## config.mk

```make
export PLATFORM = ihp-sg13g2
export DESIGN_NAME = instruction_fetch
export DESIGN_NICKNAME = d
export VERILOG_FILES = /design/src/rtl/instruction_fetch.sv
export SDC_FILE = /design/constraint.sdc
export NUM_CORES = 1
export LEC_CHECK = 0
export ABC_AREA = 0
export BUFFER_PORTS_ARGS = -buffer_cell sg13g2_buf_1
export CAP_MARGIN = 20
export CORE_MARGIN = 24
export CORE_UTILIZATION = 61
export DETAILED_ROUTE_END_ITERATION = 8
export PLACE_DENSITY = 0.87
export SYNTH_ARGS = -nofsm -noshare
export SYNTH_HDL_FRONTEND = slang
export SYNTH_SLANG_ARGS = --single-unit
```

## constraint.sdc

```tcl
create_clock -name clk -period 3.2 [get_ports clk]
set_input_delay 0.32 -clock clk [delete_from_list [all_inputs] [get_ports clk]]
set_output_delay 0.32 -clock clk [all_outputs]
set_load 0.01 [all_outputs]
```

## src/rtl/instruction_fetch.sv

```systemverilog
// instruction_fetch: PC generator and 2-entry fetch buffer in front of the
// instruction BRAM read port. It issues word addresses, captures the BRAM
// data one cycle later and delivers {pc, instr, fault} to decode through a
// valid/ready interface. It also handles redirects and address faults.
//
// Ports:
//   clk, rst_n      core clock, asynchronous active-low reset
//   cpu_run         fetch enable (0 = issue no new fetches)
//   imem_addr       BRAM word address, always fetch_pc[ADDR_W+1:2]
//   imem_rdata      BRAM read data, valid the cycle after the address
//   redirect_valid  replace the fetch stream with redirect_pc
//   redirect_pc     new fetch PC
//   out_valid/out_ready/out_pc/out_instr/out_fault  head entry to decode
module instruction_fetch #(
  parameter logic [31:0] RESET_PC = 32'h0000_0000,
  parameter int unsigned ADDR_W   = 12
) (
  input  logic              clk,
  input  logic              rst_n,
  input  logic              cpu_run,
  output logic [ADDR_W-1:0] imem_addr,
  input  logic [31:0]       imem_rdata,
  input  logic              redirect_valid,
  input  logic [31:0]       redirect_pc,
  output logic              out_valid,
  input  logic              out_ready,
  output logic [31:0]       out_pc,
  output logic [31:0]       out_instr,
  output logic              out_fault
);

  localparam int unsigned PC_W = 32;

  typedef struct packed {
    logic            valid;
    logic [PC_W-1:0] pc;
    logic [31:0]     instr;
    logic            fault;
  } entry_t;

  entry_t          r_e0;
  entry_t          r_e1;
  entry_t          w_e0_nxt;
  entry_t          w_e1_nxt;
  entry_t          w_cap;
  logic [PC_W-1:0] r_fetch_pc;
  logic [PC_W-1:0] w_fetch_pc_nxt;
  logic [PC_W-1:0] r_inflight_pc;
  logic [PC_W-1:0] w_inflight_pc_nxt;
  logic            r_inflight;
  logic            w_inflight_nxt;
  logic            r_halted;
  logic            w_halted_nxt;
  logic            w_pop;
  logic            w_space;
  logic            w_issue;
  logic [1:0]      w_occ;

  // Misaligned or beyond the BRAM word range.
  function automatic logic pc_fault(input logic [PC_W-1:0] pc);
    return (pc[1:0] != 2'b00) || (pc[PC_W-1:ADDR_W+2] != '0);
  endfunction

  // Next-state: buffer shift/capture, issue decision, redirect flush.
  always_comb begin
    w_pop   = r_e0.valid & out_ready;
    // The in-flight fetch already owns a buffer slot, so it counts as occupancy.
    w_occ   = 2'(r_e0.valid) + 2'(r_e1.valid) + 2'(r_inflight);
    w_space = (w_occ - 2'(w_pop)) < 2'd2;
    w_issue = cpu_run & ~r_halted & ~redirect_valid & w_space;

    w_cap.valid = 1'b1;
    w_cap.pc    = r_inflight_pc;
    w_cap.instr = imem_rdata;
    w_cap.fault = pc_fault(r_inflight_pc);

    w_e0_nxt          = w_pop ? r_e1 : r_e0;
    w_e1_nxt          = w_pop ? entry_t'('0) : r_e1;
    w_fetch_pc_nxt    = r_fetch_pc;
    w_inflight_pc_nxt = r_inflight_pc;
    w_inflight_nxt    = 1'b0;
    w_halted_nxt      = r_halted;

    // The returning response goes to the first free slot after the pop.
    if (r_inflight) begin
      if (!w_e0_nxt.valid) begin
        w_e0_nxt = w_cap;
      end else begin
        w_e1_nxt = w_cap;
      end
    end

    if (redirect_valid) begin
      // Redirect beats any pop or capture in the same cycle.
      w_e0_nxt.valid = 1'b0;
      w_e1_nxt.valid = 1'b0;
      w_fetch_pc_nxt = redirect_pc;
      w_halted_nxt   = 1'b0;
    end else if (w_issue) begin
      w_inflight_nxt    = 1'b1;
      w_inflight_pc_nxt = r_fetch_pc;
      w_fetch_pc_nxt    = r_fetch_pc + PC_W'(4);
      if (pc_fault(r_fetch_pc)) begin
        w_halted_nxt = 1'b1;
      end
    end
  end

  // State registers.
  always_ff @(posedge clk or negedge rst_n) begin
    if (!rst_n) begin
      r_fetch_pc    <= RESET_PC;
      r_inflight_pc <= '0;
      r_inflight    <= 1'b0;
      r_halted      <= 1'b0;
      r_e0          <= '0;
      r_e1          <= '0;
    end else begin
      r_fetch_pc    <= w_fetch_pc_nxt;
      r_inflight_pc <= w_inflight_pc_nxt;
      r_inflight    <= w_inflight_nxt;
      r_halted      <= w_halted_nxt;
      r_e0          <= w_e0_nxt;
      r_e1          <= w_e1_nxt;
    end
  end

  // Outputs come straight from registers; nothing from imem_rdata leaks through.
  assign imem_addr = r_fetch_pc[ADDR_W+1:2];
  assign out_valid = r_e0.valid;
  assign out_pc    = r_e0.pc;
  assign out_instr = r_e0.instr;
  assign out_fault = r_e0.fault;

endmodule

```

## ihp-sg13g2_excerpts/config.mk

```make
# From ihp-sg13g2/config.mk (excerpt)
# The design's config.mk overrides what is set with ?=.
export DONT_USE_CELLS += \
sg13g2_lgcp_1 \
sg13g2_sighold \
sg13g2_slgcp_1 \
sg13g2_dfrbp_2
export CORE_MARGIN ?= 17.5
export PLACE_DENSITY ?= 0.65
export MIN_ROUTING_LAYER    ?= Metal2
export MAX_ROUTING_LAYER    ?= Metal5
```

## ihp-sg13g2_excerpts/tech.lef

```lef
# From ihp-sg13g2/lef/sg13g2_tech.lef (excerpt)
LAYER Metal2
  TYPE ROUTING ;
  DIRECTION VERTICAL ;
  PITCH 0.48 ;
  WIDTH 0.20 ;
END Metal2
LAYER Metal3
  TYPE ROUTING ;
  DIRECTION HORIZONTAL ;
  PITCH 0.42 ;
  WIDTH 0.20 ;
END Metal3
LAYER Metal4
  TYPE ROUTING ;
  DIRECTION VERTICAL ;
  PITCH 0.48 ;
  WIDTH 0.20 ;
END Metal4
LAYER Metal5
  TYPE ROUTING ;
  DIRECTION HORIZONTAL ;
  PITCH 0.42 ;
  WIDTH 0.20 ;
END Metal5
# From ihp-sg13g2/lef/sg13g2_stdcell.lef (excerpt)
SITE CoreSite
  CLASS CORE ;
  SIZE 0.48 BY 3.78 ;
END CoreSite
```

## ihp-sg13g2_excerpts/setRC.tcl

```tcl
# From ihp-sg13g2/setRC.tcl (excerpt)
# Resistance in kohm and capacitance in pF, per um of wire. Final timing uses extracted values instead.
set_layer_rc -layer Metal2 -resistance 2.53519E-03 -capacitance 1.69121E-04
set_layer_rc -layer Metal3 -resistance 1.54329E-03 -capacitance 1.82832E-04
set_layer_rc -layer Metal4 -resistance 6.31424E-04 -capacitance 1.66454E-04
set_layer_rc -layer Metal5 -resistance 6.84051E-04 -capacitance 8.57431E-05
set_wire_rc -signal -resistance 2.07259E-03 -capacitance 1.73072E-04
set_wire_rc -clock -resistance 2.48603E-03 -capacitance 1.44812E-04
```

## ihp-sg13g2_excerpts/cells.lib

```liberty
/* Parts of the Liberty data used for synthesis and timing (excerpt, values as in the source).
   Cells: for some kinds of gate, the type with the most instances after synthesis of the first run.
   Some cells of the worst setup path after synthesis of the first run are included. Delay tables
   are given for some arcs of that path, cut to the rows and columns near its slews and loads.
   Everything else is left out. */
/* ihp-sg13g2/lib/sg13g2_stdcell_typ_1p20V_25C.lib */
library (sg13g2_stdcell_typ_1p20V_25C) {
  delay_model : table_lookup;
  capacitive_load_unit (1,pf);
  leakage_power_unit : "1pW";
  time_unit : "1ns";
  voltage_unit : "1V";
  nom_temperature : 25;
  nom_voltage : 1.2;
  operating_conditions (sg13g2_stdcell_typ_1p20V_25C) {
    process : 1;
    temperature : 25;
    voltage : 1.2;
  }
  lu_table_template (TIMING_DELAY_7x7ds1) {
    variable_1 : input_net_transition;
    variable_2 : total_output_net_capacitance;
  }
  cell (sg13g2_buf_1) {
    area : 7.2576;
    pin (X) {
      direction : "output";
      function : "A";
      max_capacitance : 0.3;
      timing () {
        related_pin : "A";
        timing_sense : positive_unate;
        timing_type : combinational;
        cell_fall (TIMING_DELAY_7x7ds1) {
          index_1 ("0.0186, 0.0966");
          index_2 ("0.0234, 0.039");
          values ( \
            "0.107891, 0.142774", \
            "0.142136, 0.177085" \
          );
        }
      }
    }
    pin (A) {
      direction : "input";
      capacitance : 0.00226339;
    }
  }
  cell (sg13g2_buf_8) {
    area : 23.5872;
    pin (X) {
      direction : "output";
      function : "A";
      max_capacitance : 2.4;
      timing () {
        related_pin : "A";
        timing_sense : positive_unate;
        timing_type : combinational;
        cell_fall (TIMING_DELAY_7x7ds1) {
          index_1 ("0.0186, 0.0966");
          index_2 ("0.001, 0.1872");
          values ( \
            "0.0630408, 0.128584", \
            "0.100198, 0.166951" \
          );
        }
      }
    }
    pin (A) {
      direction : "input";
      capacitance : 0.00856578;
    }
  }
  cell (sg13g2_dfrbpq_1) {
    area : 48.9888;
    cell_leakage_power : 510.516;
    pin (Q) {
      direction : "output";
      function : "IQ";
      max_capacitance : 0.3;
    }
    pin (CLK) {
      direction : "input";
      capacitance : 0.00276968;
    }
    pin (D) {
      direction : "input";
      capacitance : 0.00141962;
    }
    pin (RESET_B) {
      direction : "input";
      capacitance : 0.00508666;
    }
    ff (IQ,IQN) {
      clear : "RESET_B'";
      clocked_on : "CLK";
      next_state : "D";
    }
  }
  cell (sg13g2_nand2_1) {
    area : 7.2576;
    cell_leakage_power : 81.2456;
    pin (Y) {
      direction : "output";
      function : "!(A*B)";
      max_capacitance : 0.3;
    }
    pin (A) {
      direction : "input";
      capacitance : 0.00288593;
    }
    pin (B) {
      direction : "input";
      capacitance : 0.00297812;
    }
  }
  cell (sg13g2_nand2b_1) {
    area : 9.072;
    pin (Y) {
      direction : "output";
      function : "!(!A_N*B)";
      max_capacitance : 0.3;
      timing () {
        related_pin : "B";
        timing_sense : negative_unate;
        timing_type : combinational;
        cell_fall (TIMING_DELAY_7x7ds1) {
          index_1 ("0.0186, 0.0966");
          index_2 ("0.001, 0.0234, 0.039");
          values ( \
            "0.0378554, 0.132506, 0.196462", \
            "0.0611691, 0.167966, 0.232847" \
          );
        }
      }
    }
    pin (A_N) {
      direction : "input";
      capacitance : 0.00224218;
    }
    pin (B) {
      direction : "input";
      capacitance : 0.00302537;
    }
  }
  cell (sg13g2_nand3_1) {
    area : 9.072;
    pin (Y) {
      direction : "output";
      function : "!(A*B*C)";
      max_capacitance : 0.3;
      timing () {
        related_pin : "B";
        timing_sense : negative_unate;
        timing_type : combinational;
        cell_fall (TIMING_DELAY_7x7ds1) {
          index_1 ("0.0966, 0.174, 0.3294");
          index_2 ("0.001, 0.0234");
          values ( \
            "0.0793009, 0.223065", \
            "0.0964369, 0.254611", \
            "0.119542, 0.308527" \
          );
        }
      }
      timing () {
        related_pin : "C";
        timing_sense : negative_unate;
        timing_type : combinational;
        cell_rise (TIMING_DELAY_7x7ds1) {
          index_1 ("0.0186, 0.0966");
          index_2 ("0.001, 0.0234");
          values ( \
            "0.0313866, 0.0958941", \
            "0.0617536, 0.139592" \
          );
        }
      }
    }
    pin (A) {
      direction : "input";
      capacitance : 0.00287977;
    }
    pin (B) {
      direction : "input";
      capacitance : 0.00300949;
    }
    pin (C) {
      direction : "input";
      capacitance : 0.00297917;
    }
  }
  cell (sg13g2_nor3_2) {
    area : 16.3296;
    pin (Y) {
      direction : "output";
      function : "!(A+B+C)";
      max_capacitance : 0.6;
      timing () {
        related_pin : "A";
        timing_sense : negative_unate;
        timing_type : combinational;
        cell_rise (TIMING_DELAY_7x7ds1) {
          index_1 ("0.0186, 0.0966, 0.174");
          index_2 ("0.001, 0.0468");
          values ( \
            "0.0698204, 0.274513", \
            "0.0948904, 0.301871", \
            "0.109775, 0.323608" \
          );
        }
      }
    }
    pin (A) {
      direction : "input";
      capacitance : 0.00575969;
    }
    pin (B) {
      direction : "input";
      capacitance : 0.0057518;
    }
    pin (C) {
      direction : "input";
      capacitance : 0.00557185;
    }
  }
  cell (sg13g2_o21ai_1) {
    area : 9.072;
    cell_leakage_power : 126.64;
    pin (Y) {
      direction : "output";
      function : "!((A1+A2)*B1)";
      max_capacitance : 0.3;
    }
    pin (A1) {
      direction : "input";
      capacitance : 0.00337155;
    }
    pin (A2) {
      direction : "input";
      capacitance : 0.0033406;
    }
    pin (B1) {
      direction : "input";
      capacitance : 0.00320963;
    }
  }
  cell (sg13g2_or4_1) {
    area : 14.5152;
    pin (X) {
      direction : "output";
      function : "(A+B+C+D)";
      max_capacitance : 0.3;
      timing () {
        related_pin : "C";
        timing_sense : positive_unate;
        timing_type : combinational;
        cell_fall (TIMING_DELAY_7x7ds1) {
          index_1 ("0.0966, 0.174, 0.3294");
          index_2 ("0.001, 0.0234");
          values ( \
            "0.191865, 0.279143", \
            "0.213231, 0.301363", \
            "0.247228, 0.338341" \
          );
        }
      }
    }
    pin (A) {
      direction : "input";
      capacitance : 0.00258785;
    }
    pin (B) {
      direction : "input";
      capacitance : 0.00249715;
    }
    pin (C) {
      direction : "input";
      capacitance : 0.00246439;
    }
    pin (D) {
      direction : "input";
      capacitance : 0.00238229;
    }
  }
}
```

# Use of the excerpt's cells after synthesis of the first run
[synth_cells_by_type]
columns = ["lib_cell", "count", "area_um2"]
rows = [
  ["dfrbpq_1", 198, 9699.8],
  ["o21ai_1", 192, 1741.8],
  ["nand2_1", 139, 1008.8],
  ["nand3_1", 82, 743.9],
  ["buf_1", 68, 493.5],
  ["buf_8", 5, 117.9],
  ["or4_1", 3, 43.5],
  ["nand2b_1", 3, 27.2],
  ["nor3_2", 1, 16.3],
  ["types not in the excerpt (22)", 260, 3013.6],
  ["total", 951, 16906.5],
]

# Slew, load and delay along the worst setup path after synthesis of the first run
# Ideal clock, no wire load.
[synth_launch]
path_type = "input to register"
port_arrival_ns = 0.3200
[synth_arcs]
columns = ["lib_cell", "arc", "edges", "input_transition_ns", "fanout", "output_load_pF", "arc_delay_ns"]
rows = [
  ["nand2b_1", "B to Y", "rise to fall", 0.0000, 1, 0.0084, 0.0627],
  ["buf_8", "A to X", "fall to fall", 0.0630, 6, 0.0195, 0.0908],
  ["nor3_2", "A to Y", "fall to rise", 0.0244, 6, 0.0187, 0.1507],
  ["nand3_1", "B to Y", "rise to fall", 0.1565, 1, 0.0022, 0.1011],
  ["buf_1", "A to X", "fall to fall", 0.0608, 10, 0.0313, 0.1441],
  ["or4_1", "C to X", "fall to fall", 0.1036, 1, 0.0029, 0.2010],
  ["nand3_1", "C to Y", "fall to rise", 0.0419, 1, 0.0014, 0.0417],
]
[synth_path_end]
arrival_time_ns = 1.1121
t_required_ns = 3.0810
path_slack_ns = 1.9689

==> reports/metrics.yaml, run 1 <==
timing:
  rsz0062_at_grt: "false"
  period_minus_slack_ns: 1.714
  max_slew_margin_pct: 84.43
  finalSetupViolCount: 0
  timing.final.hold_violations: 0
  setup_slack_ns: 1.486
  drv_slew: 0
  max_freq_ghz: 0.5835
  hold_ws_ns: 0.1069
  finalCritPeriodShare_pct: 53.56
  skew_ns: 0.008536
  worst_slew_pin_slew_ns: 0.3905
  fin_setup_tns_ns: 0
  drv_fanout: 1
synthesis:
  ys_seq_area_share_pct: 57.37
  synth_cells: 951
  ys_types: 31
  synth_area_um2: 16910
  yosysTopAreaCell: "dfrbpq_1"
  ys_warn_count: 1
  synth_fp_nets: 1020
  synth_top_area_share_pct: 57.37
  synthTopCellsByArea: "dfrbpq_1, o21ai_1, mux2_1, nand2_1, nand3_1"
  synth-seq-cells: 198
  syn_avg_cell_area_um2: 17.78
cts:
  clock_latency_ns: 0.37
  cts_root_buffer: "buf_8"
  cts_inserted_buffers: 49
  cts_resized: 0
  cts.clk_slew.worst_paths_ns: 0.03
  cts_buffer_depth: 3
  clock-sinks: 198
  post-cts-setup-buffers: 0
  htreeDepth: 5
  cts_tree: "done"
  cts_hold_buffers: 0
final_layout:
  finalNetCount: 1244
  syn_to_final_growth_pct: 15.59
  fillCellCount: 1152
  n_antenna_cell: 0
  multi_input_comb_area_um2: 5995
  final_layout_size_suffix_gt1_share_pct: 4.495
  finalInstanceArea_um2: 19540
  seq_area_um2: 9700
  final_cells: 1179
critical_path:
  worst_ep_arrival_time_ns: 1.96
  crit_top_cell: "buf_1"
  critPathRequiredTime_ns: 3.45
  startpoint: "r_halted"
  path_cells: "nand2b_1, buf_1, nor3_1, buf_1, buf_1, buf_1, o21ai_1"
  slowest_delay_ns: 0.34
  critPathCaptureType: "flip-flop"
  cpLargestDelayFamily: "buffers and inverters"
  crit_fanout: 8
  path_buf_inv: 4
  crit_cells: 7
  r2r-start: "r_halted"
  crit_end: "r_inflight_pc[22]"
  worstReg2RegEnd: "r_inflight_pc[22]"
  cp-start-kind: "flip-flop"
  rr_worst_depth: 7
  crit_type: "flip-flop to flip-flop"
  reg2reg_setup_slack_ns: 1.49
  cpMaxStageDelayCell: "nor3_1"
detailed_routing:
  drt_pass1_iterations: 4
  num_vias: 7225
  drc: 0
  detail_route.vias_per_cell: 6.128
  wl_um: 30580
  drt_iter0_drc: 401
  wl_per_cell_um: 25.94
  ant_nets: 0
floorplanning:
  nWellTaps: 0
  coreArea_um2: 26990
  die_h_um: 214.5
  num_rows: 43
  io_pins: 147
  dieArea_um2: 46000
  die_x_um: 214.5
  start_util_pct: 62.63
placed_design:
  pre_cts_ws_ns: 1.283
  io_buffer_count: 146
  dp_hpwl_um: 23750
  gp_congestion: 0.5212
  detailed_place.area_um2: 18010
  dp.cells: 1124
power_and_ir_drop:
  vdd_drop_max_uv: 3895
  p_per_area_nw_per_um2: 351.0
  p_leak_nw: 604.1
grt:
  grt_max_degree: 17
  grt_use_metal2_pct: 21.63
  antenna_found_initial: 0
  grt_busiest_layer: "Metal2"
  grt.total_usage_pct: 8.838
  first_global_vias: 7165
  overflow: 0
  metal3_usage_pct: 14.22
  grt_pass1_wl_um: 47150
  use_metal4_pct: 0.3292
worst_hold_path:
  hold_path_class: "input port to flip-flop"
job:
  maxCapViolations: 0
run_status:
  failed_checks: "fanout limit"
  status: "complete, but fails checks"
-- synth_stat cells --
| library cell | instances |
|---|---|
| xnor2_1 | 17 |
| or4_1 | 3 |
| nand3_1 | 82 |
| buf_8 | 5 |
| buf_1 | 68 |
| or3_1 | 2 |
| and4_1 | 3 |
| dfrbpq_1 | 198 |
| nand2b_1 | 3 |
| o21ai_1 | 192 |
| buf_2 | 13 |
| nand4_1 | 10 |
| mux2_1 | 69 |
| a22oi_1 | 2 |
| nor3_1 | 4 |
| inv_1 | 70 |
| nor2_1 | 6 |
| xor2_1 | 7 |
| buf_4 | 7 |
| nor2b_1 | 8 |
| nor4_1 | 25 |
| or2_1 | 1 |
| nor3_2 | 1 |
| and2_1 | 4 |
| and3_1 | 3 |
| nand2_1 | 139 |
| nor4_2 | 1 |
| a21o_1 | 2 |
| nand2_2 | 1 |
| a21oi_1 | 4 |
| or2_2 | 1 |
-- layout by cell type (no fill, tap or decap), drive strengths merged --
cell type,netlist,layout
dfrbpq,198,198
nand2b,3,3
nor4,26,26
mux2,69,69
or3,2,2
or4,3,3
a21o,2,2
nor2b,8,8
nand3,82,82
and2,4,4
xnor2,17,17
nand4,10,10
xor2,7,7
and4,3,3
o21ai,192,192
nor3,5,5
and3,3,3
a21oi,4,4
a22oi,2,2
nand2,140,140
nor2,6,6
or2,2,2
inv,70,76
buf,93,315
-- cells by family (layout without fill, tap and decap cells) --
logic type | count (synthesis) | after routing | synth area share (%)
buf+inv | 163 | 391 | 7.169
compound gates | 200 | 200 | 10.80
xor+xnor | 24 | 24 | 2.061
flops | 198 | 198 | 57.37
simple gates | 297 | 297 | 15.20
mux | 69 | 69 | 7.405
-- how the worst min path moves through the flow --
stage | start | to | slack, ns | cells after the start
after CTS | redirect_pc[20] | r_fetch_pc[20] | 0.09 | 3
after detailed placement | r_e1[35] | r_e1[35] | 0.28 | 2
after global routing | redirect_pc[12] | r_fetch_pc[12] | 0.09 | 3
after global placement | r_e1[9] | r_e1[9] | 0.27 | 2
final | redirect_pc[20] | r_fetch_pc[20] | 0.11 | 3
after floorplan | r_e1[0] | r_e1[0] | 0.27 | 2
-- flip-flops by register name (all words and copies together), names as in the netlist --
| register | count |
|---|---|
| r_e1 | 66 |
| r_inflight | 1 |
| r_halted | 1 |
| out_fault | 1 |
| r_fetch_pc | 32 |
| out_valid | 1 |
| out_pc | 32 |
| r_inflight_pc | 32 |
| out_instr | 32 |
-- tightest hold or removal path: stages --
cell     delay [ns]
buf_1          0.05
nand2_1        0.04
o21ai_1        0.04
-- metal layers --
layer / vias to the layer above / routed length [µm]
Metal3: 144 / 13990
Metal1: 3838 / -
Metal4: 2 / 788
Metal5: - / 7
Metal2: 3241 / 15790
-- where the power goes --
part / switching, W / total (W) / internal [W]
Sequential: 0.000136 / 0.00396 / 0.00382
Clock: 0.000727 / 0.00222 / 0.00149
Combinational: 0.000395 / 0.000688 / 0.000292
Total: 0.00126 / 0.00686 / 0.00560
-- final cells by class --
cell class | count | share of cell area, %
timing repair buffer | 266 | 9.878
clock inverter | 6 | 0.1671
multi-input combinational | 590 | 30.67
sequential | 198 | 49.63
clock buffer | 49 | 7.697
inverter | 70 | 1.950
-- metrics by stage --
step	power (W)	utilization [%]
6_report	0.006859	72.40
5_1_grt	0.007104	72.40
4_1_cts	0.006894	72.40
3_5_place_dp	0.004673	66.70
3_3_place_gp	0.004641	66.70
2_1_floorplan	0.004385	-
Power figures use the tool's default switching activity.
==> inputs of run 2 (changes only) <==
CORE_UTILIZATION = 57   (was 61)
PLACE_DENSITY = 0.82   (was 0.87)
clock period = 1.75 ns   (was 3.2 ns; I/O delays follow)
==> reports/metrics.yaml, run 2 (same netlist as run 1, synthesis figures left out) <==
floorplanning:
  die_h_um: 220.2  # +2.7%
  dieArea_um2: 48500  # +5.4%
  start_util_pct: 59.15  # -3.5 points
  io_pins: 147  # unchanged
  num_rows: 44  # +2.3%
  nWellTaps: 0  # unchanged
  coreArea_um2: 28580  # +5.9%
  die_x_um: 220.2  # +2.7%
cts:
  cts_buffer_depth: 3  # unchanged
  cts_inserted_buffers: 49  # unchanged
  cts.clk_slew.worst_paths_ns: 0.03  # about the same
  cts_root_buffer: "buf_8"
  clock-sinks: 198  # unchanged
  clock_latency_ns: 0.38  # about the same
  cts_tree: "done"
  htreeDepth: 5  # unchanged
final_layout:
  final_layout_size_suffix_gt1_share_pct: 5.024  # +0.53 points
  finalNetCount: 1339  # +7.6%
  largest_reg_flops: 66  # unchanged
  layout_common_cells: "buf_1, dfrbpq_1, o21ai_1"
  syn_to_final_growth_pct: 23.26
  fillCellCount: 1152  # unchanged
  fin_util_pct: 72.91  # +0.52 points
  largest-register: "r_e1"
  final_common_cell: "buf_1"
  n_antenna_cell: 0  # unchanged
critical_path:
  critPathRequiredTime_ns: 2.00  # -1.45 ns
  rr_worst_depth: 6  # -1
  crit_type: "flip-flop to flip-flop"
  crit_fanout: 8  # unchanged
  reg2reg_setup_slack_ns: 0.35  # -1.13 ns
  slowest_delay_ns: 0.28  # -0.06 ns
  cp-start-kind: "flip-flop"
  critPathCaptureType: "flip-flop"
  cpMaxStageDelayCell: "dfrbpq_1"
  path_cells: "and3_1, nand4_1, buf_1, nor4_1, xnor2_1, o21ai_1"
  cpLargestDelayFamily: "simple AND/OR/NAND/NOR gates"
  r2r-start: "r_fetch_pc[2]"
  worstReg2RegEnd: "r_fetch_pc[18]"
  path_buf_inv: 1  # -3
  worst_ep_arrival_time_ns: 1.65  # -0.31 ns
placed_design:
  io_buffer_count: 146  # unchanged
  pre_cts_ws_ns: 0.3354  # -0.9475 ns
  gp_congestion: 0.5649  # +8.4%
  dp_hpwl_um: 24750  # +4.2%
timing:
  skew_ns: 0.01045  # +0.001911 ns
  worst_slew_pin_slew_ns: 0.2933  # -0.09723 ns
  drv_fanout: 1  # unchanged
  fin_setup_tns_ns: 0  # unchanged
  timing.final.hold_violations: 0  # unchanged
  setup_slack_ns: 0.3516  # -1.135 ns
  drv_slew: 0  # unchanged
  max_slew_margin_pct: 88.30  # +3.9 points
  period_minus_slack_ns: 1.398  # -0.3155 ns
  finalSetupViolCount: 0  # unchanged
  finalCritPeriodShare_pct: 79.91  # +26 points
  max_freq_ghz: 0.7151  # +23%
  hold_ws_ns: 0.03326  # -0.07366 ns
  rsz0062_at_grt: "false"
detailed_routing:
  wl_metal2_um: 17940  # +14%
  topRoutingLayerUsed: "Metal4"
  wl_per_cell_um: 27.26  # +5.1%
  drt_pass1_iterations: 4  # unchanged
  ant_nets: 0  # unchanged
  detail_route.vias_per_cell: 6.123  # about the same
  metal3_length_um: 15520  # +11%
  drc: 0  # unchanged
  wl_metal4_um: 1268  # +61%
  drt_iter0_drc: 486  # +21%
  num_vias: 7801  # +8.0%
  wl_um: 34730  # +14%
power_and_ir_drop:
  p_per_area_nw_per_um2: 611.4  # +74%
  power_w: 0.01274  # +86%
  p_leak_nw: 656.5  # +8.7%
  vdd_drop_max_uv: 27120  # +600%
grt:
  grt.total_usage_pct: 9.558  # +0.72 points
  antenna_found_initial: 0  # unchanged
  grt_max_degree: 17  # unchanged
  grt_pass1_wl_um: 54090  # +15%
  first_global_vias: 7893  # +10%
  overflow: 0  # unchanged
run_status:
  failed_checks: "fanout limit"
  status: "complete, but fails checks"
worst_hold_path:
  whs_path_depth: 3  # unchanged
  min_from: "redirect_pc[28]"
  holdPathEnd: "r_fetch_pc[28]"
  hold_path_class: "input port to flip-flop"
job:
  maxCapViolations: 0  # unchanged
==> run 2: cell types whose count changed in the layout (fill, tap and decap cells not counted) <==
cell / previous run / this run
buf_1: 266 / 287
buf_8: 33 / 34
dlygate4sd3_1: 0 / 63
buf_2: 0 / 10
==> run 2: timing repair <==
item,in CTS,in global routing
setup buffers,0,0
resized for setup,0,0
endpoints found under the hold margin,88,1
hold buffers,62,1
==> run 2: power by group <==
group          switching, W  total, W  internal (W)
sequential         0.000263   0.00725       0.00698
combinational      0.000758   0.00138      0.000620
clock               0.00139   0.00411       0.00272
total               0.00241    0.0127        0.0103
==> run 2: worst max-delay path by stage <==
stage	endpoint	slack (ns)	cells after the start	from
after floorplan	r_fetch_pc[26]	0.57	6	r_fetch_pc[21]
after global placement	r_fetch_pc[30]	0.41	7	out_ready
after global routing	r_fetch_pc[18]	0.16	6	r_fetch_pc[5]
after detailed placement	r_e1[14]	0.34	9	out_ready
after CTS	r_fetch_pc[18]	0.37	6	r_fetch_pc[2]
final	r_fetch_pc[18]	0.35	6	r_fetch_pc[2]
==> run 2: layout make-up <==
cell class	instances	area, µm²	area share [%]
clock inverter	6	32.66	0.1567
timing repair buffer	361	3226	15.48
multi-input combinational	590	5995	28.77
sequential	198	9700	46.55
clock buffer	49	1504	7.218
inverter	70	381.0	1.828
==> run 2: worst register-to-register path, delay by kind of cell (launching register included) <==
family          cells  stage delay [ns]
compound gates      1             0.07
xor+xnor            1             0.16
buf+inv             1             0.19
flops               1             0.28
simple gates        3             0.59
==> run 2: metrics by stage <==
stage / area [µm²] / instances
2_1_floorplan: 16910 / 951
3_3_place_gp: 18270 / 1155
3_5_place_dp: 18270 / 1156
4_1_cts: 20820 / 1273
5_1_grt: 20840 / 1274
6_report: 20840 / 1274
==> run 2: routing by layer <==
| layer | track usage [%] | vias to the layer above |
|---|---|---|
| Metal5 | 0 | - |
| Metal4 | 0.2913 | 0 |
| Metal3 | 15.30 | 196 |
| Metal2 | 23.54 | 3575 |
| Metal1 | - | 4030 |
==> inputs of run 3 (changes only) <==
clock period = 1.3 ns   (was 1.75 ns; I/O delays follow)
==> reports/metrics.yaml, run 3 (same netlist as run 1, synthesis figures left out) <==
run_status:
  status: "complete, but fails checks"
  failed_checks: "fanout limit"
job:
  maxCapViolations: 0  # unchanged
worst_hold_path:
  hold_path_class: "input port to flip-flop"
  holdPathEnd: "r_e1[65]"
  min_from: "out_ready"
  whs_path_depth: 4  # +1
timing:
  worst_slew_pin_slew_ns: 0.2946  # +0.001361 ns
  max_slew_margin_pct: 88.25  # about the same
  skew_ns: 0.009026  # -0.001421 ns
  drv_fanout: 1  # unchanged
  period_minus_slack_ns: 1.291  # -0.1076 ns
  max_freq_ghz: 0.7747  # +8.3%
  finalSetupViolCount: 0  # unchanged
  finalCritPeriodShare_pct: 99.29  # +19 points
  rsz0062_at_grt: "true"
  timing.final.hold_violations: 0  # unchanged
  drv_slew: 0  # unchanged
final_layout:
  largest_reg_flops: 66  # unchanged
  final_common_cell: "buf_1"
  final_layout_size_suffix_gt1_share_pct: 7.256  # +2.2 points
  seq_area_um2: 9707  # about the same
  syn_to_final_growth_pct: 26.26
  multi_input_comb_area_um2: 6020  # +0.42%
  fillCellCount: 1119  # -2.9%
  finalInstanceArea_um2: 21350  # +2.4%
  finalNetCount: 1388  # +3.7%
  layout_common_cells: "buf_1, dfrbpq_1, o21ai_1"
  largest-register: "r_e1"
  n_antenna_cell: 0  # unchanged
cts:
  cts_root_buffer: "buf_8"
  clock-sinks: 198  # unchanged
  cts_inserted_buffers: 49  # unchanged
  cts.clk_slew.worst_paths_ns: 0.03  # about the same
  clock_latency_ns: 0.38  # about the same
  cts_buffer_depth: 3  # unchanged
  cts_tree: "done"
  htreeDepth: 5  # unchanged
floorplanning:
  num_rows: 44  # unchanged
  dieArea_um2: 48500  # unchanged
  die_x_um: 220.2  # unchanged
  nWellTaps: 0  # unchanged
  die_h_um: 220.2  # unchanged
  coreArea_um2: 28580  # unchanged
  io_pins: 147  # unchanged
  start_util_pct: 59.15  # unchanged
grt:
  grt_max_degree: 17  # unchanged
  antenna_found_initial: 0  # unchanged
  grt_pass1_wl_um: 55450  # +2.5%
  overflow: 0  # unchanged
  first_global_vias: 8047  # +2.0%
  grt.total_usage_pct: 9.860  # +0.30 points
placed_design:
  dp_hpwl_um: 25420  # +2.7%
  gp_congestion: 0.5611  # -0.67%
  io_buffer_count: 146  # unchanged
  detailed_place.area_um2: 18660  # +2.1%
critical_path:
  cpLargestDelayFamily: "simple AND/OR/NAND/NOR gates"
  worst_ep_arrival_time_ns: 1.53  # -0.12 ns
  crit_cells: 7  # +1
  r2r-start: "r_inflight"
  path_buf_inv: 2  # +1
  critPathCaptureType: "flip-flop"
  rr_worst_depth: 7  # +1
  crit_type: "flip-flop to flip-flop"
  cp-start-kind: "flip-flop"
  worstReg2RegEnd: "r_fetch_pc[24]"
  slowest_delay_ns: 0.25  # -0.03 ns
  critPathRequiredTime_ns: 1.54  # -0.46 ns
  crit_fanout: 8  # unchanged
  cpMaxStageDelayCell: "nor4_1"
  reg2reg_setup_slack_ns: 0.009  # -0.34 ns
  path_cells: "nand2_1, a21oi_1, buf_2, buf_1, nor4_1, xnor2_1, o21ai_1"
detailed_routing:
  wl_um: 36160  # +4.1%
  detail_route.vias_per_cell: 6.051  # -1.2%
  wl_per_cell_um: 27.33  # +0.28%
  drt_iter0_drc: 419  # -14%
  drc: 0  # unchanged
  drt_pass1_iterations: 4  # unchanged
  num_vias: 8005  # +2.6%
  ant_nets: 0  # unchanged
power_and_ir_drop:
  power_w: 0.01718  # +35%
  p_leak_nw: 633.4  # -3.5%
  p_per_area_nw_per_um2: 804.7  # +32%
  vdd_drop_max_uv: 12600  # -54%
[run 3: changes by cell type in the layout (fill, tap and decap cells not counted), moves of 3 or more]
cell,before,now
buf_1,287,310
buf_8,34,37
dfrbpq_1,198,194
buf_2,10,28
buf_4,0,4
dfrbpq_2,0,4
[run 3: worst max path at each step]
stage / slack (ns) / endpoint / start
after global placement: 0.06 / r_fetch_pc[17] / r_fetch_pc[4]
after CTS: 0.003 / r_fetch_pc[18] / r_fetch_pc[7]
final: 0.009 / r_fetch_pc[24] / r_inflight
after floorplan: 0.12 / r_fetch_pc[26] / r_fetch_pc[21]
after global routing: -0.09 / r_fetch_pc[24] / r_inflight
after detailed placement: 0.02 / r_fetch_pc[18] / r_fetch_pc[4]
[run 3: metrics by stage]
| stage | hold WS [ns] | setup TNS, ns | setup slack [ns] | instances | util (%) |
|---|---|---|---|---|---|
| floorplan | 0.2270 | 0 | 0.1240 | 951 | - |
| global placement | 0.2748 | 0 | 0.05578 | 1193 | 65.23 |
| detailed placement | 0.2792 | 0 | 0.01803 | 1196 | 65.31 |
| CTS | 0.06518 | 0 | 0.002981 | 1315 | 74.34 |
| global route | 0.06649 | -0.3391 | -0.09442 | 1323 | 74.69 |
| finish | 0.09761 | 0 | 0.009225 | 1323 | 74.69 |
[run 3: per-layer routing]
metal   GRT usage (%)  wire length [µm]  vias up
Metal3          15.51             15970      217
Metal2          24.60             18850     3657
Metal4         0.3368              1331        2
Metal5              0                 3        -
Metal1              -                 -     4129
[run 3: cell type report]
class | instances | area share (%)
multi-input combinational | 590 | 28.20
clock buffer | 49 | 7.046
inverter | 70 | 1.785
timing repair buffer | 410 | 17.34
sequential | 198 | 45.47
clock inverter | 6 | 0.1530
[run 3: timing repair]
action,4_1_cts,5_1_grt
setup buffers,0,8
setup endpoints to repair,0,42
hold buffers,64,0
resized for setup,0,7
endpoints found under the hold margin,96,0
[run 3: worst reg2reg max path, stage by stage, from the launching register on]
cell	delay (ns)
dfrbpq_1	0.22
nand2_1	0.07
a21oi_1	0.11
buf_2	0.14
buf_1	0.14
nor4_1	0.25
xnor2_1	0.13
o21ai_1	0.10
[run 3: power by group]
group          internal [W]  switching (W)
clock network       0.00367        0.00183
logic              0.000872        0.00110
registers           0.00941       0.000311
total                0.0139        0.00323
